==> src/rtl/seg7_pkg.sv <==
// Shared types and constants for the seven-segment scan controller.
package seg7_pkg;

  localparam int BCD_W = 4;

  typedef enum logic {
    SHOW  = 1'b0,
    BLANK = 1'b1
  } scan_state_e;

  // Active-low {dp,g,f,e,d,c,b,a}; dp is always off.
  localparam logic [7:0] SEG_0     = 8'hC0;
  localparam logic [7:0] SEG_1     = 8'hF9;
  localparam logic [7:0] SEG_2     = 8'hA4;
  localparam logic [7:0] SEG_3     = 8'hB0;
  localparam logic [7:0] SEG_4     = 8'h99;
  localparam logic [7:0] SEG_5     = 8'h92;
  localparam logic [7:0] SEG_6     = 8'h82;
  localparam logic [7:0] SEG_7     = 8'hF8;
  localparam logic [7:0] SEG_8     = 8'h80;
  localparam logic [7:0] SEG_9     = 8'h90;
  localparam logic [7:0] SEG_BLANK = 8'hFF;

endpackage

==> src/rtl/seg7_decode.sv <==
// Combinational BCD nibble to active-low segment pattern; non-BCD codes blank.
module seg7_decode
  import seg7_pkg::*;
(
  input  logic [BCD_W-1:0] nib,
  output logic [7:0]       seg
);

  always_comb begin
    seg = SEG_BLANK;
    case (nib)
      4'd0: seg = SEG_0;
      4'd1: seg = SEG_1;
      4'd2: seg = SEG_2;
      4'd3: seg = SEG_3;
      4'd4: seg = SEG_4;
      4'd5: seg = SEG_5;
      4'd6: seg = SEG_6;
      4'd7: seg = SEG_7;
      4'd8: seg = SEG_8;
      4'd9: seg = SEG_9;
      default: seg = SEG_BLANK;
    endcase
  end

endmodule

==> src/rtl/seg7_scan_ctrl.sv <==
// DIGITS-digit BCD counter with a round-robin, blank-gapped seven-segment scan.
// Macro SEG7_LZB_EN enables leading-zero blanking of the upper digits.
module seg7_scan_ctrl
  import seg7_pkg::*;
#(
  parameter int DIGITS   = 4,
  parameter int SCAN_DIV = 1000
) (
  input  logic                    clk,
  input  logic                    reset,
  input  logic                    load,
  input  logic [BCD_W*DIGITS-1:0] load_val,
  input  logic                    inc,
  output logic [7:0]              O,
  output logic [DIGITS-1:0]       an,
  output logic [BCD_W*DIGITS-1:0] count,
  output logic                    carry
);

  localparam int PW = $clog2(SCAN_DIV);
  localparam int IW = $clog2(DIGITS);
  localparam int CW = BCD_W * DIGITS;

  function automatic logic [BCD_W-1:0] clamp_bcd(input logic [BCD_W-1:0] n);
    return (n > 4'd9) ? '0 : n;
  endfunction

  logic [CW-1:0]    count_q;
  logic             carry_q;
  logic [CW-1:0]    load_clean;
  logic [CW-1:0]    count_inc;
  logic             all_nines;
  logic             rip;

  scan_state_e      state_q, state_d;
  logic [PW-1:0]    presc_q, presc_d;
  logic [IW-1:0]    idx_q, idx_d;

  logic [BCD_W-1:0] cur_nib;
  logic [7:0]       seg_dec;
  logic [7:0]       seg_show;
  logic [7:0]       seg_d;
  logic [DIGITS-1:0] an_d;
  logic [7:0]       seg_p1;
  logic [DIGITS-1:0] an_p1;

  // Counter: sanitised load and ripple-decimal increment
  always_comb begin
    load_clean = '0;
    count_inc  = count_q;
    rip        = 1'b1;
    for (int i = 0; i < DIGITS; i++) begin
      load_clean[BCD_W*i +: BCD_W] = clamp_bcd(load_val[BCD_W*i +: BCD_W]);
      if (rip) begin
        if (count_q[BCD_W*i +: BCD_W] == 4'd9) begin
          count_inc[BCD_W*i +: BCD_W] = '0;
        end else begin
          count_inc[BCD_W*i +: BCD_W] = count_q[BCD_W*i +: BCD_W] + 4'd1;
          rip = 1'b0;
        end
      end
    end
    all_nines = rip;
  end

  always_ff @(posedge clk) begin
    if (reset) begin
      count_q <= '0;
      carry_q <= 1'b0;
    end else begin
      carry_q <= 1'b0;
      if (load) begin
        count_q <= load_clean;
      end else if (inc) begin
        count_q <= count_inc;
        carry_q <= all_nines;
      end
    end
  end

  // Scan FSM: state register
  always_ff @(posedge clk) begin
    if (reset) begin
      state_q <= SHOW;
      presc_q <= '0;
      idx_q   <= '0;
    end else begin
      state_q <= state_d;
      presc_q <= presc_d;
      idx_q   <= idx_d;
    end
  end

  // Scan FSM: next state
  always_comb begin
    state_d = state_q;
    presc_d = presc_q;
    idx_d   = idx_q;
    case (state_q)
      SHOW: begin
        if (presc_q == PW'(SCAN_DIV - 1)) begin
          state_d = BLANK;
        end else begin
          presc_d = presc_q + 1'b1;
        end
      end
      BLANK: begin
        state_d = SHOW;
        presc_d = '0;
        idx_d   = (idx_q == IW'(DIGITS - 1)) ? '0 : idx_q + 1'b1;
      end
      default: state_d = SHOW;
    endcase
  end

  assign cur_nib = count_q[BCD_W*int'(idx_q) +: BCD_W];

  seg7_decode u_decode (
    .nib (cur_nib),
    .seg (seg_dec)
  );

`ifdef SEG7_LZB_EN
  logic [DIGITS-1:0] lead_zero;
  logic              run_zero;

  // A digit is a leading zero when it and every digit above it are zero.
  always_comb begin
    lead_zero = '0;
    run_zero  = 1'b1;
    for (int i = DIGITS - 1; i >= 1; i--) begin
      run_zero     = run_zero & (count_q[BCD_W*i +: BCD_W] == '0);
      lead_zero[i] = run_zero;
    end
  end

  assign seg_show = lead_zero[idx_q] ? SEG_BLANK : seg_dec;
`else
  assign seg_show = seg_dec;
`endif

  // Scan FSM: outputs
  always_comb begin
    seg_d = SEG_BLANK;
    an_d  = '1;
    if (state_q == SHOW) begin
      seg_d = seg_show;
      an_d  = ~(DIGITS'(1) << idx_q);
    end
  end

  // Output register stage _p1
  always_ff @(posedge clk) begin
    if (reset) begin
      seg_p1 <= SEG_BLANK;
      an_p1  <= '1;
    end else begin
      seg_p1 <= seg_d;
      an_p1  <= an_d;
    end
  end

  assign O     = seg_p1;
  assign an    = an_p1;
  assign count = count_q;
  assign carry = carry_q;

endmodule

==> config.mk <==
export PLATFORM = asap7
export DESIGN_NAME = seg7_scan_ctrl
export DESIGN_NICKNAME = d
export VERILOG_FILES = /design/src/rtl/seg7_pkg.sv /design/src/rtl/seg7_decode.sv /design/src/rtl/seg7_scan_ctrl.sv
export SDC_FILE = /design/constraint.sdc
export NUM_CORES = 1
export LEC_CHECK = 0
export BUFFER_PORTS_ARGS = -buffer_cell BUFx2_ASAP7_75t_R
export CAP_MARGIN = 20
export CORE_UTILIZATION = 57
export CORNER = TC
export CTS_CLUSTER_SIZE = 16
export DETAILED_ROUTE_END_ITERATION = 12
export HOLD_SLACK_MARGIN = 10.0
export PLACE_DENSITY = 0.79
export SETUP_SLACK_MARGIN = 5.0
export SYNTH_ARGS = -nofsm -noshare
export SYNTH_HDL_FRONTEND = slang
export SYNTH_SLANG_ARGS = --single-unit
==> constraint.sdc <==
# times in ps, capacitances in fF
create_clock -name clk -period 320 [get_ports clk]
set_input_delay 32 -clock clk [delete_from_list [all_inputs] [get_ports clk]]
set_output_delay 32 -clock clk [all_outputs]
set_load 1 [all_outputs]
==> results of run 1 <==
## kinds of logic (layout without fill, tap and decap cells)
kind of cell	Yosys count	after routing	synth area share, %
AOI/OAI and AO/OA	91	91	29.70
other	1	1	0.1159
DFF	41	41	31.67
xor gates and xnor gates	5	5	2.124
and+or+nand+nor	110	110	26.61
buffers and inverters	58	100	9.772
## power groups by stage
stage	Combinational [mW]	Sequential [mW]	Clock, mW
3_3_place_gp	0.0589	0.173	0
3_5_place_dp	0.0593	0.173	0
6_report	0.0598	0.167	0.0696
5_1_grt	0.0631	0.167	0.0747
4_1_cts	0.0599	0.167	0.0707
2_1_floorplan	0.0517	0.168	0
## path summary, 6_finish.rpt
path | start | to | depth (start not counted)
worst max-delay path | idx_q[1] | O[6] | 6
worst min-delay path | reset | count[15] | 3
worst max register to register | idx_q[1] | O[6] | 6
worst min register to register | presc_q[1] | presc_q[1] | 1
## timing repair
| action | 4_1_cts | 5_1_grt |
|---|---|---|
| setup buffers | 0 | 0 |
| hold buffers | 2 | 0 |
| endpoints found under the hold margin | 3 | 0 |
## critical path, stage by stage (launching register included)
cell	delay (ps)
DFFHQNx1	54
BUFx3	35
INVx4	27
AOI211x1	37
OR4x1	55
AO21x1	28
AO221x2	36
## metal layers
metal / global-route usage, % / routed length [microns] / up-vias
M7: 0 / 0 / -
M6: 0 / 0 / 0
M5: 2.494 / 22 / 0
M4: 3.285 / 61 / 23
M3: 15.85 / 305 / 152
M2: 17.10 / 247 / 1436
M1: - / - / 1149
## per-stage QoR
step / util [%] / hold WS, ps / cell area [sq um] / setup slack, ps
final: 66.32 / 11.75 / 42.06 / 41.85
after floorplan: - / 26.71 / 37.75 / 60.99
after global placement: 65.22 / 56.05 / 41.36 / 56.03
after CTS: 66.32 / 11.10 / 42.06 / 44.47
after global routing: 66.32 / 11.10 / 42.06 / 34.76
after detailed placement: 65.22 / 56.29 / 41.36 / 51.81
## layout make-up
class | instances | area, sq um
Fill cell | 365 | 21.36
Timing Repair Buffer | 53 | 3.922
Clock buffer | 7 | 0.5540
Inverter | 40 | 1.837
Sequential cell | 41 | 11.96
Tap cell | 58 | 1.691
Multi-Input combinational cell | 206 | 22.06
Tie cell | 1 | 0.04374
## sequential cells by signal, summed over array words and instances (netlist names)
signal and cells:
presc_q 10, state_q 1, an 4, carry 1, O 7, idx_q 2
count 16
## cell usage in the layout, fill, tap and decap left out, types with 2 or more instances in the layout
master,instances
NAND2x1,26
AO21x1,34
OR5x1,3
OA211x2,17
AND2x2,17
OAI21x1,3
OR3x1,14
XOR2x2,2
AND4x1,3
AO221x2,2
AOI211x1,7
DFFHQNx1,41
OA21x2,7
BUFx3,4
AO32x1,2
AOI221x1,2
AO211x2,7
OR4x1,8
BUFx2,55
NOR2x1,11
AND3x1,19
OR2x2,6
INVx1,37
OAI22x1,2
AOI21x1,4
XNOR2x2,3
==> results.cfg, run 1 <==
[outcome]
outcome = finished, final reports clean

[yosys]
synth.top_cell.area_share_pct = 31.67
ys_top_cells_by_count = DFFHQNx1, INVx1, AO21x1
yosys.area.top_type = DFFHQNx1
ys_seq_area_share_pct = 31.67
async_reset_ff_share_pct = 0
yosysWarnings = 2
post-synth-top-count-cell = DFFHQNx1
synth_cell_types = 41
synth.avg_cell_area_sq_um = 0.1234
syn-instance-count = 306
syn-num-nets = 326
synth_flop_cell = DFFHQNx1
synth.area.top_cells = DFFHQNx1, AO21x1, NAND2x1
synth_seq_cells = 41
syn-cell-area_sq_um = 37.75

[floorplan]
core.rowCount = 29
dieArea_sq_um = 102.8
core_area_sq_um = 63.42
die_h_microns = 10.14
die_w_microns = 10.14
start_util_pct = 59.52
io_pins = 49

[global_routing]
grt_pass1_vias = 2592
track_usage_pct = 7.964
grt_max_degree = 23
grt_pass1_wl_mm = 1.077
grt-ovfl-total = 0

[sta]
min_period_ps = 278.2
skew_ps = 5.315
fmax_ghz = 3.595
fin_tns_setup_ps = 0
rsz0062_at_grt = no
hold_violations = 0
tightest_slew_ps = 98.02
report.final.setup_viol = 0
drv_slew = 0
relSlewSlack_pct = 69.37
fin_crit_sh_pct = 86.92

[power_and_ir_drop]
power_frac_comb_pct = 20.2
ir_drop_mv = 1.907
p_clk_share_pct = 23.5
swShare_pct = 27.71
p_switching_mw = 0.08206
totalPowerFinal_mw = 0.2961
intPower_mw = 0.2140
power_frac_seq_pct = 56.3
leakagePower_nw = 36.11
power_density_mw_per_mm2 = 7039

[place]
place_congestion = 0.5559
placed_cells = 397
dp_hpwl_microns = 499
portBuffers = 47

[detailed_routing]
drtIter0Drc = 49
first_pass_iters = 4
via_per_inst = 6.798
remaining_drc_errors = 0
ant_nets = 0
wl_per_cell_microns = 1.569
wirelength_microns = 637
vias = 2760

[clock_network]
clk_transition_reported_paths_ps = 35
cts_resized = 0
clock_sinks = 41
clkLatencyLatePin_ps = 52
cts_tree = done
clk_path_buf_depth = 2
numCtsBuffers = 5
root_buffer = BUFx2
htree_levels = 2

[final_layout]
synthToLayoutAreaGrowth_pct = 11.43
antenna_cells = 0
drive_above_1_share_pct = 36.21
nets = 368
fin_cells = 406

[worst_hold_path]
hold_path.class = input pin to register

[critical_path]
cp-start-kind = register
required_ps = 369
path_class = register to register
critPathMaxFanout = 16
cp.arrival_ps = 327
critPathCaptureType = register
ff2ff_setup_slack_ps = 42

[job]
maxCapViolations = 0
Power figures use the tool's default switching activity.
==> run 2, diff against run 1 <==
REMOVE_ABC_BUFFERS = 1   (was not set)
SLEW_MARGIN = 15   (was not set)
==> run 2 against run 1 <==
Compared with the run above:
- die area did not move
- highest routed layer unchanged
- global-route usage increased by 0.15 points
- critical path type unchanged
- critical endpoint is now O[3]
- first-iteration DRC count up 29%
==> results.cfg, run 2 (synthesis results as in run 1) <==
[clock_network]
root_buffer = BUFx2
clk_transition_reported_paths_ps = 43
numCtsBuffers = 5
htree_levels = 2
clk_path_buf_depth = 2
clkLatencyLatePin_ps = 56
clock_sinks = 41
cts_tree = done

[global_routing]
track_usage_pct = 8.115
grt_pass1_vias = 2631
grt_pass1_wl_mm = 1.097
m4_usage_pct = 3.163
use_m3_pct = 16.16
grt_max_degree = 22
grt.busiest_layer = M2
m2_usage_pct = 17.63
grt-ovfl-total = 0

[critical_path]
cpMaxStageDelayCell = DFFHQNx1
critPathMaxStageDelay_ps = 89
cp.arrival_ps = 351
cp-start-kind = register
required_ps = 375
crit_chain = BUFx3, AND2x2, AOI211x1, OR4x1, AO21x1, AO221x2
path_class = register to register
critPathMaxFanout = 9
critPathCaptureType = register

[place]
portBuffers = 47
dpl_cell_area_sq_um = 41.63
dp_hpwl_microns = 498.2
placed_cells = 400
pre_cts_slack_ps = 34.54
place_congestion = 0.5719

[power_and_ir_drop]
leakagePower_nw = 37.47
totalPowerFinal_mw = 0.3322
ir_drop_mv = 1.984
power_density_mw_per_mm2 = 7733

[sta]
skew_ps = 6.122
report.final.setup_viol = 0
fmax_ghz = 3.376
tightest_slew_ps = 100.1
fin_crit_sh_pct = 92.58
fin_ws_ps = 23.75
fin_tns_setup_ps = 0
drv_slew = 0
hold_violations = 0
rsz0062_at_grt = no
timing.hold.ws_ps = 12.62
relSlewSlack_pct = 68.72
min_period_ps = 296.2

[detailed_routing]
vias = 2756
first_pass_iters = 4
remaining_drc_errors = 0
wirelength_microns = 638
via_per_inst = 6.673
wl_per_cell_microns = 1.545
ant_nets = 0
drtIter0Drc = 63

[floorplan]
io_pins = 49
die_h_microns = 10.14
start_util_pct = 59.52
die_w_microns = 10.14
dieArea_sq_um = 102.8
core_area_sq_um = 63.42
core.rowCount = 29

[final_layout]
layout_common_cells = BUFx2, DFFHQNx1, INVx1
drive_above_1_share_pct = 37.46
final_util_pct = 67.75
fillerInstances = 358
synthToLayoutAreaGrowth_pct = 13.83
seq_area_sq_um = 11.96
largest_register_ffs = 16
nets = 374
antenna_cells = 0
final_common_cell = BUFx2
fin_cells = 413
fin_area_sq_um = 42.97
multi_input_area_sq_um = 22.06

[job]
maxCapViolations = 0

[worst_hold_path]
hold_path.class = input pin to register

[outcome]
outcome = finished, final reports clean
[run 2: cell types whose count changed in the layout (fill, tap and decap cells not counted)]
cell,before,now
BUFx2,55,57
BUFx3,4,7
BUFx4f,1,0
INVx5,0,1
INVx3,1,2
BUFx24,0,1
[run 2: cell type report]
type / instances / area share, %
clock inverters: 2 / 0.4072
tie cells: 1 / 0.1018
inverters: 40 / 4.276
clock buffers: 6 / 1.866
multi-input cells: 206 / 51.34
well taps: 58 / 3.936
flip-flops and latches: 41 / 27.82
repair buffers: 59 / 10.25
[run 2: report_power, final]
group | leakage, nW | total [mW] | switching, mW | internal, mW
logic | 27.1 | 0.0618 | 0.0291 | 0.0327
clock network | 1.26 | 0.105 | 0.0544 | 0.0503
registers | 9.12 | 0.166 | 0.00828 | 0.157
[run 2: final timing paths]
path | startpoint | endpoint | slack [ps] | cells after the start
setup reg to reg | idx_q[1] | O[3] | 24 | 6
hold / removal | load_val[11] | count[11] | 13 | 4
setup / recovery | idx_q[1] | O[3] | 24 | 6
hold reg to reg | presc_q[1] | presc_q[1] | 56 | 1
[run 2: per-layer routing]
metal,up-vias,part of all wire (%),wire length (microns)
M5,0,3.4,22
M4,23,9.4,60
M2,1440,40,255
M7,-,0,0
M3,131,47,300
M1,1162,-,-
M6,0,0,0
[run 2: critical path: cells and delay by family (launching register included)]
| family | cells | cell delay [ps] |
|---|---|---|
| flops | 1 | 89 |
| buf+inv | 1 | 39 |
| simple gates | 2 | 82 |
| compound gates | 3 | 83 |
[run 2: what timing repair did]
action                    in CTS  in global routing
setup buffers                  0                  0
hold endpoints to repair       5                  1
hold buffers                   4                  1
resized for setup              0                  0
